The PDK used here is ASAP7 with modified .lib files: the timing, capacitance and power values were changed, while the .lef, .gds and wire RC files are unchanged. All results below are for the modified .lib, and differ from what the original PDK gives.

--- src/rtl/sipo_frame_ctrl_if.sv ---
// Serial-in / parallel-out frame controller bus.
// Serial input side, flush control and parallel output handshake.
interface sipo_frame_ctrl_if #(
   parameter int WIDTH = 4
);
   logic             sin_valid;
   logic             sin_data;
   logic             sin_ready;
   logic             flush;
   logic [WIDTH-1:0] par_data;
   logic             par_valid;
   logic             par_ready;
   logic             busy;

   modport master (
      output sin_valid,
      output sin_data,
      output flush,
      output par_ready,
      input  sin_ready,
      input  par_data,
      input  par_valid,
      input  busy
   );

   modport slave (
      input  sin_valid,
      input  sin_data,
      input  flush,
      input  par_ready,
      output sin_ready,
      output par_data,
      output par_valid,
      output busy
   );
endinterface

--- src/rtl/sipo_frame_ctrl.sv ---
// Serial-to-parallel frame assembler with a one-deep holding register.
// Bits enter at bit 0; a completed frame waits in FULL if the holder is busy.
module sipo_frame_ctrl #(
   parameter int WIDTH = 4
) (
   input logic              clk,
   input logic              rst_n,
   sipo_frame_ctrl_if.slave bus
);

   localparam int CW = $clog2(WIDTH + 1);
   localparam logic [CW-1:0] CNT_LAST = CW'(WIDTH - 1);

   typedef enum logic [1:0] {
      IDLE,
      SHIFT,
      FULL
   } state_t;

   state_t           state_q;
   state_t           state_d;
   logic [CW-1:0]    cnt_q;
   logic [CW-1:0]    cnt_d;
   logic [WIDTH-1:0] sreg_q;
   logic [WIDTH-1:0] sreg_d;
   logic [WIDTH-1:0] hold_q;
   logic [WIDTH-1:0] hold_d;
   logic             pvalid_q;
   logic             pvalid_d;
   logic             accept;
   logic             last;
   logic             taken;
   logic             hold_free;
   logic             load;

   assign bus.sin_ready = (state_q != FULL);
   assign bus.busy      = (state_q != IDLE);
   assign bus.par_data  = hold_q;
   assign bus.par_valid = pvalid_q;

   always_comb begin
      taken     = pvalid_q && bus.par_ready;
      hold_free = !pvalid_q || taken;
      accept    = bus.sin_valid && (state_q != FULL) && !bus.flush;
      last      = accept && (cnt_q == CNT_LAST);
      state_d   = state_q;
      cnt_d     = cnt_q;
      sreg_d    = sreg_q;
      hold_d    = hold_q;
      pvalid_d  = pvalid_q && !bus.par_ready;
      load      = 1'b0;

      if (accept) begin
         sreg_d = {sreg_q[WIDTH-2:0], bus.sin_data};
         cnt_d  = last ? '0 : cnt_q + CW'(1);
      end

      case (state_q)
         IDLE: begin
            if (accept) state_d = SHIFT;
         end
         SHIFT: begin
            if (last) begin
               if (hold_free) begin
                  load    = 1'b1;
                  hold_d  = sreg_d;
                  state_d = IDLE;
               end else begin
                  state_d = FULL;
               end
            end
         end
         FULL: begin
            if (hold_free) begin
               load    = 1'b1;
               hold_d  = sreg_q;
               state_d = IDLE;
            end
         end
         default: state_d = IDLE;
      endcase

      // Flush beats both a new bit and a pending FULL->holder move
      if (bus.flush) begin
         state_d = IDLE;
         cnt_d   = '0;
         sreg_d  = '0;
         hold_d  = hold_q;
         load    = 1'b0;
      end

      if (load) pvalid_d = 1'b1;
   end

   always_ff @(posedge clk or negedge rst_n) begin
      if (!rst_n) begin
         state_q  <= IDLE;
         cnt_q    <= '0;
         sreg_q   <= '0;
         hold_q   <= '0;
         pvalid_q <= 1'b0;
      end else begin
         state_q  <= state_d;
         cnt_q    <= cnt_d;
         sreg_q   <= sreg_d;
         hold_q   <= hold_d;
         pvalid_q <= pvalid_d;
      end
   end

endmodule

--- src/flat_wrapper.sv ---
// flat-port wrapper written by rule: the top's interface ports become plain ports
module sipo_frame_ctrl_flat 
#(
   parameter int WIDTH = 4
)
  (clk, rst_n, bus_sin_valid, bus_sin_data, bus_flush, bus_par_ready, bus_sin_ready, bus_par_data, bus_par_valid, bus_busy);
  sipo_frame_ctrl_if #(.WIDTH(WIDTH)) bus_i ();
  input logic clk;
  input logic rst_n;
  input wire logic [$bits(bus_i.sin_valid)-1:0] bus_sin_valid;
  input wire logic [$bits(bus_i.sin_data)-1:0] bus_sin_data;
  input wire logic [$bits(bus_i.flush)-1:0] bus_flush;
  input wire logic [$bits(bus_i.par_ready)-1:0] bus_par_ready;
  output wire logic [$bits(bus_i.sin_ready)-1:0] bus_sin_ready;
  output wire logic [$bits(bus_i.par_data)-1:0] bus_par_data;
  output wire logic [$bits(bus_i.par_valid)-1:0] bus_par_valid;
  output wire logic [$bits(bus_i.busy)-1:0] bus_busy;
  assign bus_i.sin_valid = bus_sin_valid;
  assign bus_i.sin_data = bus_sin_data;
  assign bus_i.flush = bus_flush;
  assign bus_i.par_ready = bus_par_ready;
  assign bus_sin_ready = bus_i.sin_ready;
  assign bus_par_data = bus_i.par_data;
  assign bus_par_valid = bus_i.par_valid;
  assign bus_busy = bus_i.busy;
  sipo_frame_ctrl #(.WIDTH(WIDTH)) u_core (.clk(clk), .rst_n(rst_n), .bus(bus_i));
endmodule
--- config.mk ---
export PLATFORM = asap7
export DESIGN_NAME = sipo_frame_ctrl_flat
export DESIGN_NICKNAME = d
export VERILOG_FILES = /design/src/rtl/sipo_frame_ctrl_if.sv /design/src/rtl/sipo_frame_ctrl.sv /design/src/flat_wrapper.sv
export SDC_FILE = /design/constraint.sdc
export NUM_CORES = 1
export LEC_CHECK = 0
export BC_NLDM_LIB_FILES = /design/modified/asap7sc7p5t_AO_RVT_FF_nldm_211120.lib /design/modified/asap7sc7p5t_INVBUF_RVT_FF_nldm_220122.lib /design/modified/asap7sc7p5t_OA_RVT_FF_nldm_211120.lib /design/modified/asap7sc7p5t_SIMPLE_RVT_FF_nldm_211120.lib /design/modified/asap7sc7p5t_SEQ_RVT_FF_nldm_220123.lib
export BUFFER_PORTS_ARGS = -buffer_cell BUFx2_ASAP7_75t_R
export CAP_MARGIN = 30
export CORE_UTILIZATION = 55
export CORNER = BC
export DETAILED_ROUTE_END_ITERATION = 10
export HOLD_SLACK_MARGIN = 8.0
export PLACE_DENSITY_LB_ADDON = 0.15
export SETUP_SLACK_MARGIN = 10.0
export SYNTH_ARGS = -nofsm -noshare
export SYNTH_HDL_FRONTEND = slang
export SYNTH_SLANG_ARGS = --single-unit
--- constraint.sdc ---
# times in ps, capacitances in fF
create_clock -name clk -period 190 [get_ports clk]
set_input_delay 28.5 -clock clk [delete_from_list [all_inputs] [get_ports clk]]
set_output_delay 28.5 -clock clk [all_outputs]
set_load 2 [all_outputs]
--- asap7_excerpts/config.mk ---
# From asap7/config.mk (excerpt)
# A value set with ?= is a default, which the design's own settings replace.
export DONT_USE_CELLS          = *x1p*_ASAP7* *xp*_ASAP7*
export DONT_USE_CELLS          += SDF* ICG*
export IO_PLACER_H             ?= M4
export IO_PLACER_V             ?= M5
export PLACE_DENSITY ?= 0.60
export MIN_ROUTING_LAYER       ?= M2
export MIN_CLK_ROUTING_LAYER   ?= M4
export MAX_ROUTING_LAYER       ?= M7
--- asap7_excerpts/tech.lef ---
# From asap7/lef/asap7_tech_1x_201209.lef (excerpt)
LAYER M1
  TYPE ROUTING ;
  DIRECTION VERTICAL ;
  PITCH 0.036 ;
  WIDTH 0.018 ;
END M1
LAYER M2
  TYPE ROUTING ;
  DIRECTION HORIZONTAL ;
  WIDTH 0.018 ;
  PITCH 0.045 0.036 ;
END M2
LAYER M3
  TYPE ROUTING ;
  DIRECTION VERTICAL ;
  PITCH 0.036 ;
  WIDTH 0.018 ;
END M3
LAYER M4
  TYPE ROUTING ;
  DIRECTION HORIZONTAL ;
  PITCH 0.048 ;
  WIDTH 0.024 ;
END M4
LAYER M5
  TYPE ROUTING ;
  DIRECTION VERTICAL ;
  PITCH 0.048 ;
  WIDTH 0.024 ;
END M5
LAYER M6
  TYPE ROUTING ;
  DIRECTION HORIZONTAL ;
  PITCH 0.064 ;
  WIDTH 0.032 ;
END M6
LAYER M7
  TYPE ROUTING ;
  DIRECTION VERTICAL ;
  PITCH 0.064 ;
  WIDTH 0.032 ;
  TYPE ROUTING ;
  DIRECTION VERTICAL ;
END M7
# From asap7/lef/asap7sc7p5t_28_R_1x_220121a.lef (excerpt)
SITE asap7sc7p5t
  CLASS CORE ;
  SIZE 0.054 BY 0.270 ;
END asap7sc7p5t
--- asap7_excerpts/setRC.tcl ---
# From asap7/setRC.tcl (excerpt)
# Resistance in kohm and capacitance in fF, per um of wire. Final timing uses extracted values instead.
set_layer_rc -layer M2 -resistance 4.62311E-02 -capacitance 1.84542E-01
set_layer_rc -layer M3 -resistance 3.63251E-02 -capacitance 1.53955E-01
set_layer_rc -layer M4 -resistance 2.03083E-02 -capacitance 1.89434E-01
set_layer_rc -layer M5 -resistance 1.93005E-02 -capacitance 1.71593E-01
set_layer_rc -layer M6 -resistance 1.18619E-02 -capacitance 1.76146E-01
set_layer_rc -layer M7 -resistance 1.25311E-02 -capacitance 1.47030E-01
set_wire_rc -signal -resistance 3.23151E-02 -capacitance 1.73323E-01
set_wire_rc -clock -resistance 5.13971E-02 -capacitance 1.44549E-01
--- asap7_excerpts/modified/cells.lib ---
/* modified .lib (not the original values) */
/* Excerpt of the modified library that the flow read. Cells: for some kinds of gate, the type with
   the most total area after synthesis of run 1. Some cells of the worst setup path after layout of
   run 1 are included. Delay tables are given for some arcs of that path, cut to the rows and
   columns near its slews and loads. The other tables are samples, cut to their first index points.
   Units and nominal conditions, the same in each file, are given once. Everything else is left out.
   */
/* /design/modified/asap7sc7p5t_AO_RVT_FF_nldm_211120.lib (modified) */
library (asap7sc7p5t_AO_RVT_FF_nldm_211120) {
  delay_model : table_lookup;
  capacitive_load_unit (1,ff);
  leakage_power_unit : "1pW";
  time_unit : "1ps";
  voltage_unit : "1V";
  nom_voltage : 0.77;
  lu_table_template (delay_template_7x7_x1) {
    variable_1 : input_net_transition;
    variable_2 : total_output_net_capacitance;
  }
  power_lut_template (power_template_7x7_x1) {
    variable_1 : input_transition_time;
    variable_2 : total_output_net_capacitance;
  }
  cell (AO31x2_ASAP7_75t_R) {
    area : 0.23328;
    leakage_power () {
      value : 195.592;
    }
    pin (Y) {
      direction : output;
      function : "(A1 * A2 * A3) + (B)";
      timing () {
        related_pin : "A1";
        timing_sense : positive_unate;
        timing_type : combinational;
        cell_rise (delay_template_7x7_x1) {
          index_1 ("5, 10");
          index_2 ("1.44, 2.88");
          values ( \
            "11.2161, 13.0796", \
            "12.2358, 14.0997" \
          );
        }
      }
      internal_power () {
        related_pin : "B";
        when : "(!A1 * !A2 * !A3)";
        rise_power (power_template_7x7_x1) {
          index_1 ("5, 10, 20");
          index_2 ("1.44, 2.88, 5.76");
          values ( \
            "0.113706, 0.120642, 0.127935", \
            "0.106076, 0.111892, 0.119235", \
            "0.100505, 0.104013, 0.107711" \
          );
        }
      }
    }
    pin (A1) {
      direction : input;
      capacitance : 1.05112;
      rise_capacitance : 1.0372;
      fall_capacitance : 1.05112;
    }
    pin (A2) {
      direction : input;
      capacitance : 0.984019;
      rise_capacitance : 0.984019;
      fall_capacitance : 0.982625;
    }
    pin (A3) {
      direction : input;
      capacitance : 0.97546;
      rise_capacitance : 0.97546;
      fall_capacitance : 0.974126;
    }
    pin (B) {
      direction : input;
      capacitance : 0.846575;
      rise_capacitance : 0.846575;
      fall_capacitance : 0.845997;
    }
  }
}
/* /design/modified/asap7sc7p5t_INVBUF_RVT_FF_nldm_220122.lib (modified) */
library (asap7sc7p5t_INVBUF_RVT_FF_nldm_211120) {
  lu_table_template (delay_template_7x7_x1) {
    variable_1 : input_net_transition;
    variable_2 : total_output_net_capacitance;
  }
  cell (BUFx2_ASAP7_75t_R) {
    area : 0.0729;
    pin (Y) {
      direction : output;
      function : "A";
      timing () {
        related_pin : "A";
        timing_sense : positive_unate;
        timing_type : combinational;
        cell_rise (delay_template_7x7_x1) {
          index_1 ("10, 20, 40");
          index_2 ("1.44, 2.88");
          values ( \
            "12.7938, 14.8469", \
            "15.2259, 17.2662", \
            "18.5278, 20.6338" \
          );
        }
      }
    }
    pin (A) {
      direction : input;
      capacitance : 0.55396;
      rise_capacitance : 0.55396;
      fall_capacitance : 0.553638;
    }
  }
  cell (BUFx6f_ASAP7_75t_R) {
    area : 0.1458;
    leakage_power () {
      value : 307.897;
    }
    pin (Y) {
      direction : output;
      function : "A";
    }
    pin (A) {
      direction : input;
      capacitance : 1.27983;
      rise_capacitance : 1.27983;
      fall_capacitance : 1.27644;
    }
  }
  cell (INVx1_ASAP7_75t_R) {
    area : 0.04374;
    leakage_power () {
      value : 22.8313;
    }
    pin (Y) {
      direction : output;
      function : "!A";
      timing () {
        related_pin : "A";
        timing_sense : negative_unate;
        timing_type : combinational;
        cell_fall (delay_template_7x7_x1) {
          index_1 ("20, 40, 80");
          index_2 ("1.44, 2.88");
          values ( \
            "9.04258, 12.7794", \
            "11.5849, 16.6379", \
            "14.7072, 21.3787" \
          );
        }
      }
    }
    pin (A) {
      direction : input;
      capacitance : 0.560647;
      rise_capacitance : 0.560616;
      fall_capacitance : 0.560647;
    }
  }
}
/* /design/modified/asap7sc7p5t_OA_RVT_FF_nldm_211120.lib (modified) */
library (asap7sc7p5t_OA_RVT_FF_nldm_211120) {
  lu_table_template (delay_template_7x7_x1) {
    variable_1 : input_net_transition;
    variable_2 : total_output_net_capacitance;
  }
  cell (OA21x2_ASAP7_75t_R) {
    area : 0.10206;
    leakage_power () {
      value : 153.911;
    }
    pin (Y) {
      direction : output;
      function : "(A1 * B) + (A2 * B)";
      timing () {
        related_pin : "A1";
        timing_sense : positive_unate;
        timing_type : combinational;
        cell_rise (delay_template_7x7_x1) {
          index_1 ("5, 10, 20");
          index_2 ("1.44, 2.88, 5.76");
          values ( \
            "12.9397, 15.0333, 18.6195", \
            "14.1488, 16.2429, 19.8263", \
            "16.4669, 18.5395, 22.1156" \
          );
        }
      }
    }
    pin (A1) {
      direction : input;
      capacitance : 0.581256;
      rise_capacitance : 0.573513;
      fall_capacitance : 0.581256;
    }
    pin (A2) {
      direction : input;
      capacitance : 0.609581;
      rise_capacitance : 0.609581;
      fall_capacitance : 0.609516;
    }
    pin (B) {
      direction : input;
      capacitance : 0.598142;
      rise_capacitance : 0.598142;
      fall_capacitance : 0.591497;
    }
  }
}
/* /design/modified/asap7sc7p5t_SIMPLE_RVT_FF_nldm_211120.lib (modified) */
library (asap7sc7p5t_SIMPLE_RVT_FF_nldm_250407) {
  lu_table_template (delay_template_7x7) {
    variable_1 : input_net_transition;
    variable_2 : total_output_net_capacitance;
  }
  power_lut_template (power_template_7x7) {
    variable_1 : input_transition_time;
    variable_2 : total_output_net_capacitance;
  }
  cell (AND3x1_ASAP7_75t_R) {
    area : 0.08748;
    cell_leakage_power : 87.0511;
    leakage_power () {
      value : 87.0511;
    }
    pin (Y) {
      direction : output;
      function : "(A * B * C)";
      timing () {
        related_pin : "A";
        timing_sense : positive_unate;
        timing_type : combinational;
        cell_rise (delay_template_7x7) {
          index_1 ("5, 10");
          index_2 ("0.72, 1.44, 2.88");
          values ( \
            "9.94133, 11.557, 14.316", \
            "10.7339, 12.3406, 15.0953" \
          );
        }
      }
    }
    pin (A) {
      direction : input;
      capacitance : 0.627189;
      rise_capacitance : 0.626325;
      fall_capacitance : 0.627189;
    }
    pin (B) {
      direction : input;
      capacitance : 0.587949;
      rise_capacitance : 0.587949;
      fall_capacitance : 0.577225;
    }
    pin (C) {
      direction : input;
      capacitance : 0.6196;
      rise_capacitance : 0.6196;
      fall_capacitance : 0.608139;
    }
  }
  cell (NAND2x1_ASAP7_75t_R) {
    area : 0.08748;
    cell_leakage_power : 61.3392;
    leakage_power () {
      value : 61.3392;
    }
    pin (Y) {
      direction : output;
      function : "(!A) + (!B)";
      timing () {
        related_pin : "A";
        timing_sense : negative_unate;
        timing_type : combinational;
        cell_rise (delay_template_7x7) {
          index_1 ("10, 20");
          index_2 ("0.72, 1.44");
          values ( \
            "8.7364, 10.6096", \
            "11.4337, 13.6625" \
          );
        }
      }
      internal_power () {
        related_pin : "B";
        rise_power (power_template_7x7) {
          index_1 ("5, 10");
          index_2 ("0.72, 1.44");
          values ( \
            "0.147625, 0.161402", \
            "0.134643, 0.146596" \
          );
        }
      }
    }
    pin (A) {
      direction : input;
      capacitance : 0.841604;
      rise_capacitance : 0.841604;
      fall_capacitance : 0.815342;
    }
    pin (B) {
      direction : input;
      capacitance : 0.842829;
      rise_capacitance : 0.841573;
      fall_capacitance : 0.842829;
    }
  }
  cell (NOR2x1_ASAP7_75t_R) {
    area : 0.08748;
    cell_leakage_power : 45.8729;
    leakage_power () {
      value : 45.8729;
    }
    pin (Y) {
      direction : output;
      function : "(!A * !B)";
      timing () {
        related_pin : "A";
        timing_sense : negative_unate;
        timing_type : combinational;
        cell_rise (delay_template_7x7) {
          index_1 ("5, 10, 20");
          index_2 ("0.72, 1.44");
          values ( \
            "4.59917, 5.87965", \
            "5.42528, 6.74663", \
            "6.48957, 8.06499" \
          );
        }
      }
    }
    pin (A) {
      direction : input;
      capacitance : 0.91513;
      rise_capacitance : 0.88431;
      fall_capacitance : 0.91513;
    }
    pin (B) {
      direction : input;
      capacitance : 0.92752;
      rise_capacitance : 0.92752;
      fall_capacitance : 0.925873;
    }
  }
  cell (OR4x1_ASAP7_75t_R) {
    area : 0.10206;
    cell_leakage_power : 60.0953;
    leakage_power () {
      value : 60.0953;
    }
    pin (Y) {
      direction : output;
      function : "(A) + (B) + (C) + (D)";
      timing () {
        related_pin : "A";
        timing_sense : positive_unate;
        timing_type : combinational;
        cell_rise (delay_template_7x7) {
          index_1 ("5, 10");
          index_2 ("0.72, 1.44, 2.88");
          values ( \
            "6.14215, 7.41034, 9.78873", \
            "7.01976, 8.28947, 10.6748" \
          );
        }
      }
    }
    pin (A) {
      direction : input;
      capacitance : 0.670069;
      rise_capacitance : 0.670069;
      fall_capacitance : 0.668488;
    }
    pin (B) {
      direction : input;
      capacitance : 0.625918;
      rise_capacitance : 0.614187;
      fall_capacitance : 0.625918;
    }
    pin (C) {
      direction : input;
      capacitance : 0.624581;
      rise_capacitance : 0.611659;
      fall_capacitance : 0.624581;
    }
    pin (D) {
      direction : input;
      capacitance : 0.643052;
      rise_capacitance : 0.629003;
      fall_capacitance : 0.643052;
    }
  }
  cell (TIEHIx1_ASAP7_75t_R) {
    area : 0.04374;
    cell_leakage_power : 0.588095;
    leakage_power () {
      value : 0.588095;
    }
    pin (H) {
      direction : output;
      function : "1";
    }
  }
  cell (XNOR2x2_ASAP7_75t_R) {
    area : 0.16038;
    cell_leakage_power : 192.956;
    leakage_power () {
      value : 192.956;
    }
    pin (Y) {
      direction : output;
      function : "(A * B) + (!A * !B)";
      timing () {
        related_pin : "A";
        timing_sense : non_unate;
        timing_type : combinational;
        cell_rise (delay_template_7x7) {
          index_1 ("5, 10");
          index_2 ("1.44, 2.88");
          values ( \
            "19.6985, 21.8526", \
            "20.7962, 22.9553" \
          );
        }
      }
    }
    pin (A) {
      direction : input;
      capacitance : 0.963194;
      rise_capacitance : 0.957489;
      fall_capacitance : 0.963194;
    }
    pin (B) {
      direction : input;
      capacitance : 0.902763;
      rise_capacitance : 0.902763;
      fall_capacitance : 0.817213;
    }
  }
}
/* /design/modified/asap7sc7p5t_SEQ_RVT_FF_nldm_220123.lib (modified) */
library (asap7sc7p5t_SEQ_RVT_FF_nldm_220123) {
  lu_table_template (delay_template_7x7) {
    variable_1 : input_net_transition;
    variable_2 : total_output_net_capacitance;
  }
  power_lut_template (passive_power_template_7x1) {
    variable_1 : input_transition_time;
  }
  cell (DFFASRHQNx1_ASAP7_75t_R) {
    area : 0.37908;
    leakage_power () {
      value : 148.723;
    }
    pin (QN) {
      direction : output;
      function : "IQN";
      timing () {
        related_pin : "CLK";
        timing_sense : non_unate;
        timing_type : rising_edge;
        cell_rise (delay_template_7x7) {
          index_1 ("10, 20, 40");
          index_2 ("2.88, 5.76, 11.52");
          values ( \
            "50.2251, 60.3849, 77.7099", \
            "53.0682, 63.2311, 80.5496", \
            "57.1929, 67.3551, 84.6665" \
          );
        }
      }
    }
    pin (CLK) {
      direction : input;
      capacitance : 0.412585;
      rise_capacitance : 0.412585;
      fall_capacitance : 0.412426;
      internal_power () {
        when : "(!D * !RESETN * !SETN * !QN)";
        rise_power (passive_power_template_7x1) {
          index_1 ("5, 10");
          values ( \
            "0.230805, 0.227465" \
          );
        }
      }
    }
    pin (D) {
      direction : input;
      capacitance : 0.511212;
      rise_capacitance : 0.511212;
      fall_capacitance : 0.508819;
    }
    pin (RESETN) {
      direction : input;
      capacitance : 0.658385;
      rise_capacitance : 0.658385;
      fall_capacitance : 0.656248;
    }
    pin (SETN) {
      direction : input;
      capacitance : 0.954857;
      rise_capacitance : 0.95293;
      fall_capacitance : 0.954857;
    }
    ff (IQN,IQNN) {
      clear : "!SETN";
      clocked_on : "CLK";
      next_state : "!D";
      preset : "!RESETN";
    }
  }
}
# results with the modified .lib
Use of the excerpt's cells after synthesis of run 1
Cells by type: DFFASRHQNx1 (count 14, area 5.307 um2); NAND2x1 (count 9, area 0.787 um2); AO31x2 (count 3, area 0.700 um2); INVx1 (count 10, area 0.437 um2); OA21x2 (count 4, area 0.408 um2); AND3x1 (count 4, area 0.350 um2); BUFx6f (count 2, area 0.292 um2); OR4x1 (count 2, area 0.204 um2); NOR2x1 (count 2, area 0.175 um2); XNOR2x2 (count 1, area 0.160 um2); TIEHIx1 (count 1, area 0.044 um2); types not in the excerpt (14) (count 20, area 2.347 um2); total (count 72, area 11.212 um2).

Slew, load and delay along the final worst setup path of run 1
With extracted wires. A load is pins plus wire; the timer also models wire resistance, so a delay can differ from the table's value at that load.

Kind: register to output. Launch clock arrival: 26.2 ps.

Arc by arc: DFFASRHQNx1 (arc CLK -> QN, edge in and out rise -> rise, input wire delay 0.0 ps, input transition 14.4 ps, fanout 7, output load 5.33 fF, cell delay 59.9 ps); INVx1 (arc A -> Y, edge in and out rise -> fall, input wire delay 0.5 ps, input transition 44.8 ps, fanout 2, output load 1.87 fF, cell delay 13.5 ps); NAND2x1 (arc A -> Y, edge in and out fall -> rise, input wire delay 0.1 ps, input transition 17.5 ps, fanout 1, output load 0.76 fF, cell delay 10.8 ps); BUFx2 (arc A -> Y, edge in and out rise -> rise, input wire delay 0.1 ps, input transition 14.1 ps, fanout 1, output load 2.24 fF, cell delay 14.8 ps).

Arrival: 126.1 ps. Required time: 161.5 ps. Path slack: 35.4 ps.

# results with the modified .lib
==> flow_summary.json, run 1 <==
{
  "status": "completed",
  "final_cell_area_um2": 13.9,
  "grt_first_pass_wirelength_um": 296,
  "m2_length_um": 66,
  "hold_path.class": "in -> reg",
  "yosysUniqueCellTypes": 25,
  "core_um2": 19.4,
  "clkTransAtPathRegs_ps": 14,
  "die-area_um2": 42.4,
  "cp-end-kind": "primary output",
  "dp_slack_ps": 49.5,
  "reg2reg_setup_slack_ps": 48,
  "root_buffer": "BUFx2",
  "row_count": 16,
  "worstPathMaxFanout": 7,
  "fillers": 105,
  "skew_ps": 1.90,
  "synth_warnings": 1,
  "syn_area_um2": 11.2,
  "final_util_pct": 71.8,
  "num_io_pins": 13,
  "floorplan.initialDensity_pct": 57.9,
  "r2r_start": "u_core.state_q[0]",
  "wl_per_cell_um": 1.28,
  "ys_seq_elements": 14,
  "hold_violations": 0,
  "worst_setup_path_start_kind": "register",
  "worst-setup-path-type": "reg -> out",
  "insertion_delay_ps": 27,
  "synth_cells": 72,
  "dr.first_iter.drc_count": 1,
  "htreeDepth": 1,
  "worst_pin_slew_ps": 46.3,
  "syn_to_final_growth_pct": 23.9,
  "routed_wl_um": 171,
  "wl_m3_um": 80,
  "viasPerCell": 5.46,
  "clkSinkCount": 14,
  "track_usage_pct": 5.53,
  "drcViolationCount": 0,
  "wl_m4_um": 16,
  "cp.required_ps": 162,
  "finalSetupViolCount": 0,
  "grt_max_degree": 15,
  "rsz0062_at_grt": "false",
  "die_w_um": 6.52,
  "drv_slew": 0,
  "stdcell_count": 134,
  "holdWs_ps": 13.1,
  "nNetsFinal": 109,
  "period_minus_slack_ps": 155,
  "dpl.cell_count": 126,
  "power.total_mw": 0.172,
  "vias": 732,
  "drive_gt1_share_pct": 40.2,
  "portBuffers": 12,
  "syn_area_per_cell_um2": 0.156,
  "firstDrtPassIters": 3,
  "postRouteAntennaNets": 0,
  "place_congestion": 0.491,
  "cts_resized": 0,
  "fmax_mhz": 6470,
  "ys_seq_area_share_pct": 47.3,
  "p_per_area_nw_per_um2": 12400,
  "overflow": 0,
  "endpoint": "bus_sin_ready",
  "maxCapViolCount": 0,
  "numCtsBuffers": 3,
  "timing.rr.end": "u_core.bus.par_data[1]",
  "period_share_pct": 81.4,
  "antenna_cells": 0,
  "grt_pass1_vias": 704,
  "cp.arrival_ps": 126,
  "r2r_cells": 4,
  "maxSlewHeadroom_pct": 85.5,
  "startpoint": "u_core.state_q[1]",
  "fin_ws_ps": 35.4,
  "tns_ps": 0,
  "cts_tree": "done",
  "leakagePower_nw": 6.42,
  "die_y_um": 6.52,
  "peakVddDrop_mv": 3.75,
  "hpwl_um": 130,
  "max-clock-path-buffers": 2,
  "place_area_um2": 13.2
}
## final cells by class
class | count | area (um^2) | share of cell area, %
tie | 14 | 0.612 | 4.41
inverter | 12 | 0.554 | 3.99
tap | 32 | 0.933 | 6.72
timing repair buffer | 16 | 1.17 | 8.39
sequential | 14 | 5.31 | 38.2
multi-input combinational | 42 | 4.93 | 35.5
clock buffer | 4 | 0.394 | 2.83
## power by group
| group | internal (mW) | switching [mW] | leakage, nW |
|---|---|---|---|
| sequential | 0.0571 | 0.00524 | 1.18 |
| combinational | 0.0150 | 0.0215 | 4.91 |
| clock | 0.0403 | 0.0326 | 0.334 |
## per-layer routing
metal / GRT usage (%) / part of all wire (%) / vias to the layer above
M1: - / - / 285
M2: 12.0 / 39 / 397
M3: 10.6 / 47 / 38
M4: 2.20 / 9.4 / 12
M5: 2.46 / 4.7 / 0
M6: 0 / 0 / 0
M7: 0 / 0 / -
## cell families after synthesis
logic type | count (synthesis) | share of synthesized area, %
flops | 14 | 47.3
buf+inv | 15 | 8.32
other cells | 1 | 0.390
simple gates | 24 | 20.0
xor+xnor | 1 | 1.43
compound gates | 17 | 22.5
## registers in the layout, summed over array words and instances (netlist names)
register / cells
u_core.cnt_q: 3
u_core.sreg_q: 4
u_core.bus.par_valid: 1
u_core.bus.par_data: 4
u_core.state_q: 2
## cell usage after synthesis (all sizes together)
library cell / instances / share of area (%)
AO211: 1 / 2.1
OA31: 1 / 2.0
NOR2: 2 / 1.6
OA21: 4 / 3.6
OR4: 3 / 2.9
AO31: 3 / 6.2
OA22: 1 / 1.3
NAND3: 1 / 1.4
DFFASRHQN: 14 / 47
AND2: 2 / 1.6
AND3: 4 / 3.1
AND4: 1 / 0.91
BUF: 3 / 3.4
OAI21: 2 / 2.1
INV: 12 / 4.9
OA211: 3 / 3.1
TIEHI: 1 / 0.39
NAND2: 9 / 7.0
OAI22: 1 / 1.3
AO21: 1 / 0.78
OR2: 2 / 1.6
XNOR2: 1 / 1.4
## how the worst min path moves through the flow
stage | from | endpoint | slack (ps) | cells after the start
after floorplan | rst_n | u_core.bus.par_data[0] | 11 | 0
after global placement | rst_n | u_core.bus.par_data[2] | 31 | 1
after detailed placement | rst_n | u_core.bus.par_data[2] | 31 | 1
after CTS | rst_n | u_core.bus.par_data[2] | 9 | 2
after global routing | bus_flush | u_core.state_q[1] | 11 | 3
final | bus_flush | u_core.state_q[1] | 13 | 3
## cells in the final DEF, fill, tap and decap left out, types with 3 or more instances in the layout
cell | Yosys | layout
OA211x2 | 3 | 3
TIEHIx1 | 1 | 14
AND3x1 | 4 | 4
BUFx2 | 0 | 19
NAND2x1 | 9 | 9
DFFASRHQNx1 | 14 | 14
OA21x2 | 4 | 4
INVx1 | 10 | 10
AO31x2 | 3 | 3
## what timing repair did
action                    4_1_cts  5_1_grt
hold endpoints to repair       15        1
hold buffers                    3        1
setup buffers                   0        0
## worst max-delay path, cell delays in order, from the launching register on
cell	delay (ps)
DFFASRHQNx1	60
INVx1	13
NAND2x1	11
BUFx2	15
No activity file was read; power rests on OpenSTA's default activity.
==> inputs of run 2 (changes only) <==
==> constraint.sdc (replaced) <==
# times in ps, capacitances in fF
create_clock -name clk -period 150 [get_ports clk]
set_input_delay 22.5 -clock clk [delete_from_list [all_inputs] [get_ports clk]]
set_output_delay 22.5 -clock clk [all_outputs]
set_load 2 [all_outputs]
# results with the modified .lib
==> flow_summary.json, run 2 (synthesis gave the netlist of run 1 again) <==
{
  "status": "completed",
  "track_usage_pct": 5.65,
  "hpwl_um": 133,
  "dr.first_iter.drc_count": 1,
  "period_share_pct": 92.1,
  "rsz0062_at_grt": "true",
  "num_io_pins": 13,
  "dpl.cell_count": 127,
  "grt_first_pass_wirelength_um": 290,
  "grt_max_degree": 15,
  "maxCapViolCount": 0,
  "floorplan.initialDensity_pct": 57.9,
  "vias": 745,
  "fin_ws_ps": 11.9,
  "power.total_mw": 0.221,
  "fmax_mhz": 7240,
  "tns_ps": 0,
  "holdWs_ps": 11.8,
  "place_congestion": 0.504,
  "r2r_start": "u_core.state_q[1]",
  "skew_ps": 1.73,
  "max-clock-path-buffers": 2,
  "numCtsBuffers": 3,
  "core_um2": 19.4,
  "final_cell_area_um2": 14.3,
  "worstPathMaxFanout": 8,
  "final_util_pct": 73.9,
  "dp_slack_ps": 12.0,
  "die_y_um": 6.52,
  "place_area_um2": 13.3,
  "timing.rr.end": "u_core.bus.par_data[2]",
  "worst-setup-path-type": "reg -> reg",
  "fillers": 91,
  "row_count": 16,
  "clkTransAtPathRegs_ps": 15,
  "overflow": 0,
  "worst_setup_path_start_kind": "register",
  "die-area_um2": 42.4,
  "multi_input_area_um2": 4.93,
  "r2r_cells": 5,
  "finalSetupViolCount": 0,
  "firstDrtPassIters": 2,
  "critPathMaxStageDelay_ps": 46,
  "antenna_cells": 0,
  "path_cells": "BUFx3 > NAND3x1 > OA22x2 > OA21x2 > AO31x2",
  "drive_gt1_share_pct": 43.0,
  "maxSlewHeadroom_pct": 88.9,
  "peakVddDrop_mv": 4.70,
  "viasPerCell": 5.36,
  "hold_path.class": "in -> async",
  "slowest_stage": "DFFASRHQNx1",
  "die_w_um": 6.52,
  "final_common_cell": "BUFx2",
  "insertion_delay_ps": 27,
  "reg2reg_setup_slack_ps": 12,
  "root_buffer": "BUFx2",
  "leakagePower_nw": 6.94,
  "htreeDepth": 1,
  "syn_to_final_growth_pct": 27.7,
  "drcViolationCount": 0,
  "p_per_area_nw_per_um2": 15400,
  "hold_violations": 0,
  "postRouteAntennaNets": 0,
  "final_cell_mix": "BUFx2 (20), DFFASRHQNx1 (14), TIEHIx1 (14)",
  "cts_tree": "done",
  "regArea_um2": 5.31,
  "period_minus_slack_ps": 138,
  "cp.arrival_ps": 151,
  "cp.required_ps": 163,
  "drv_slew": 0,
  "routed_wl_um": 176,
  "nNetsFinal": 114,
  "stdcell_count": 139,
  "cp-end-kind": "register",
  "wl_per_cell_um": 1.27,
  "clkSinkCount": 14,
  "portBuffers": 12,
  "grt_pass1_vias": 714,
  "worst_pin_slew_ps": 35.5
}
run 2: changes by cell type in the layout (fill, tap and decap cells not counted):
cell	delta
BUFx3	+4
BUFx2	+1
run 2: what timing repair did:
action | 4_1_cts | 5_1_grt
pin swaps | 0 | 3
gates resized for setup | 0 | 0
gates cloned | 0 | 0
endpoints found under the hold margin | 16 | 0
hold buffers | 5 | 0
setup buffers | 2 | 1
setup endpoints to repair | 5 | 4
run 2: layout make-up:
class                           instances  area share, %
Clock buffer                            4           2.75
Inverter                               12           3.87
Multi-Input combinational cell         42           34.4
Sequential cell                        14           37.1
Tap cell                               32           6.52
Tie cell                               14           4.28
Timing Repair Buffer                   21           11.1
run 2: worst max-delay path by stage:
stage               cells after the start         startpoint                endpoint  slack [ps]
floorplan                               6  u_core.state_q[0]  u_core.bus.par_data[0]          13
global placement                        4  u_core.state_q[1]  u_core.bus.par_data[1]          14
detailed placement                      4  u_core.state_q[1]  u_core.bus.par_data[2]          12
CTS                                     5  u_core.state_q[0]  u_core.bus.par_data[0]          10
global route                            5  u_core.state_q[1]  u_core.bus.par_data[2]          10
finish                                  5  u_core.state_q[1]  u_core.bus.par_data[2]          12
run 2: power by group:
part           switching, mW  internal, mW  leakage [nW]
registers            0.00551        0.0723          1.18
clock network         0.0408        0.0511         0.334
logic                 0.0295        0.0217          5.43
total                 0.0758         0.145          6.94
run 2: routing by layer:
layer	vias to the layer above	wire (um)	part of all wire, %	global-route usage [%]
M2	413	69	39	11.0
M4	12	11	6.3	2.20
M7	-	0	0	0
M5	0	6	3.4	2.87
M1	295	-	-	-
M6	0	0	0	0
M3	25	89	51	11.6
run 2: critical path, delay by kind of cell, from the launching register on:
family	cells	cell delay (ps)
flip-flops	1	46
buffers and inverters	1	18
AO/OA/AOI/OAI	3	49
AND/OR/NAND/NOR	1	10
==> inputs of run 3 (changes only) <==
--- a/config.mk
+++ b/config.mk
@@ -5,13 +5,16 @@
 export SDC_FILE = /design/constraint.sdc
 export NUM_CORES = 1
 export LEC_CHECK = 0
+export ABC_AREA = 1
 export BC_NLDM_LIB_FILES = /design/modified/asap7sc7p5t_AO_RVT_FF_nldm_211120.lib /design/modified/asap7sc7p5t_INVBUF_RVT_FF_nldm_220122.lib /design/modified/asap7sc7p5t_OA_RVT_FF_nldm_211120.lib /design/modified/asap7sc7p5t_SIMPLE_RVT_FF_nldm_211120.lib /design/modified/asap7sc7p5t_SEQ_RVT_FF_nldm_220123.lib
 export BUFFER_PORTS_ARGS = -buffer_cell BUFx2_ASAP7_75t_R
 export CAP_MARGIN = 30
 export CORE_UTILIZATION = 55
 export CORNER = BC
+export CTS_CLUSTER_DIAMETER = 8
 export DETAILED_ROUTE_END_ITERATION = 10
 export HOLD_SLACK_MARGIN = 8.0
+export MAX_ROUTING_LAYER = M5
 export PLACE_DENSITY_LB_ADDON = 0.15
 export SETUP_SLACK_MARGIN = 10.0
 export SYNTH_ARGS = -nofsm -noshare
# results with the modified .lib
==> flow_summary.json, run 3 <==
{
  "status": "completed",
  "yosysUniqueCellTypes": 15,
  "yosys.area.top_type": "DFFASRHQNx1",
  "final_cell_mix": "BUFx2 (19), DFFASRHQNx1 (14), TIEHIx1 (14)",
  "synth_most_common_cell": "DFFASRHQNx1",
  "peakVddDrop_mv": 5.58,
  "numCtsBuffers": 3,
  "synthFlopType": "DFFASRHQNx1",
  "hold_path.class": "in -> reg",
  "track_usage_pct": 7.30,
  "hold_violations": 0,
  "maxSlewHeadroom_pct": 87.1,
  "syn_area_per_cell_um2": 0.145,
  "path_cells": "INVx4 > NAND2x2 > NAND2x2 > NOR3x1 > OAI21x1 > NOR3x1 > NOR2x2",
  "period_minus_slack_ps": 143,
  "syn_to_final_growth_pct": 32.4,
  "wl_per_cell_um": 1.11,
  "worstPathMaxFanout": 5,
  "num_io_pins": 13,
  "maxCapViolCount": 0,
  "worst_pin_slew_ps": 41.1,
  "grt_first_pass_wirelength_um": 301,
  "floorplan.initialDensity_pct": 59.3,
  "max-clock-path-buffers": 2,
  "cp.required_ps": 163,
  "drv_slew": 0,
  "power.total_mw": 0.226,
  "cts_tree": "done",
  "skew_ps": 2.07,
  "antenna_cells": 0,
  "nNetsFinal": 128,
  "grt_max_degree": 15,
  "firstDrtPassIters": 3,
  "drcViolationCount": 0,
  "die_y_um": 6.60,
  "worst-setup-path-type": "reg -> reg",
  "overflow": 0,
  "cp-end-kind": "register",
  "vias": 766,
  "grt_pass1_vias": 753,
  "drive_gt1_share_pct": 35.5,
  "tns_ps": 0,
  "dr.first_iter.drc_count": 5,
  "viasPerCell": 5.01,
  "die_w_um": 6.60,
  "period_share_pct": 95.1,
  "htreeDepth": 1,
  "clkSinkCount": 14,
  "dp_slack_ps": 7.87,
  "yosys-top-cells-count": "DFFASRHQNx1 (14), INVx1 (13), AOI21x1 (9)",
  "die-area_um2": 43.5,
  "slowest_stage": "DFFASRHQNx1",
  "leakagePower_nw": 7.96,
  "p_per_area_nw_per_um2": 14700,
  "synth_warnings": 1,
  "ys_seq_area_share_pct": 45.7,
  "final_common_cell": "BUFx2",
  "clkTransAtPathRegs_ps": 16,
  "postRouteAntennaNets": 0,
  "row_count": 16,
  "insertion_delay_ps": 27,
  "path_buf_inv": 1,
  "critPathMaxStageDelay_ps": 56,
  "root_buffer": "BUFx2",
  "ys_seq_elements": 14,
  "finalSetupViolCount": 0,
  "fin_ws_ps": 7.29,
  "portBuffers": 12,
  "synthTopCellsByArea": "DFFASRHQNx1 (46%), AOI21x1 (9.0%), NOR3x1 (6.9%)",
  "place_congestion": 0.517,
  "cts_resized": 0,
  "cp.arrival_ps": 156,
  "fmax_mhz": 7010,
  "hpwl_um": 140,
  "rsz0062_at_grt": "true",
  "crit_family": "flip-flops",
  "post-synth-top-area-fraction_pct": 45.7,
  "routed_wl_um": 170,
  "syn_area_um2": 11.6,
  "core_um2": 19.6,
  "holdWs_ps": 10.1,
  "worst_setup_path_start_kind": "register",
  "synthArstFlopShare_pct": 100,
  "synth_cells": 80
}
-- run 3: metrics by stage --
step / area [um^2] / cells / util, %
6_report: 15.4 / 153 / 78.5
2_1_floorplan: 12.2 / 93 / -
4_1_cts: 15.1 / 150 / 77.3
3_3_place_gp: 14.4 / 142 / 73.7
5_1_grt: 15.4 / 153 / 78.5
3_5_place_dp: 14.4 / 142 / 73.7
-- run 3: power breakdown --
part	leakage [nW]	internal, mW	switching, mW
Clock	0.334	0.0511	0.0420
Sequential	1.15	0.0712	0.00413
Combinational	6.48	0.0225	0.0353
-- run 3: cell type report --
cell class                      count  area, um^2
Inverter                           14       0.656
Sequential cell                    14        5.31
Tie cell                           14       0.612
Timing Repair Buffer               24        1.87
Tap cell                           32       0.933
Fill cell                         100        4.21
Multi-Input combinational cell     51        5.61
Clock buffer                        4       0.394
-- run 3: kinds of logic after synthesis --
group | after synthesis | share of synthesized area (%)
other cells | 1 | 0.376
compound gates | 16 | 15.6
buf+inv | 14 | 5.65
flops | 14 | 45.7
simple gates | 35 | 32.7
-- run 3: layer usage --
| metal | wire (um) | vias up | global-route usage [%] |
|---|---|---|---|
| M7 | 0 | - | - |
| M6 | 0 | 0 | - |
| M5 | 5 | 0 | 2.64 |
| M4 | 18 | 9 | 1.98 |
| M3 | 83 | 45 | 11.3 |
| M2 | 63 | 388 | 11.5 |
| M1 | - | 324 | - |
-- run 3: path summary, 6_finish.rpt --
check                                       start  cells past startpoint  slack, ps                endpoint
setup / recovery                u_core.state_q[1]                      7          7  u_core.bus.par_data[3]
hold reg to reg            u_core.bus.par_data[3]                      3         42  u_core.bus.par_data[3]
hold / removal                      bus_sin_valid                      3         10       u_core.state_q[0]
max in group asynchronous                   rst_n                      3        127        u_core.sreg_q[3]
min in group asynchronous                   rst_n                      3         10         u_core.cnt_q[1]
setup reg to reg                u_core.state_q[1]                      7          7  u_core.bus.par_data[3]
-- run 3: what timing repair did --
action                                  in CTS  in global routing
hold endpoints to repair                    14                  2
cloned                                       0                  0
endpoints found under the setup margin       6                  6
pin swaps                                    1                  1
hold buffers                                 2                  2
setup buffers                                2                  1
-- run 3: worst min-delay path, cell delays in order --
cell,delay (ps)
BUFx2,10
AND3x1,6
OA21x2,12
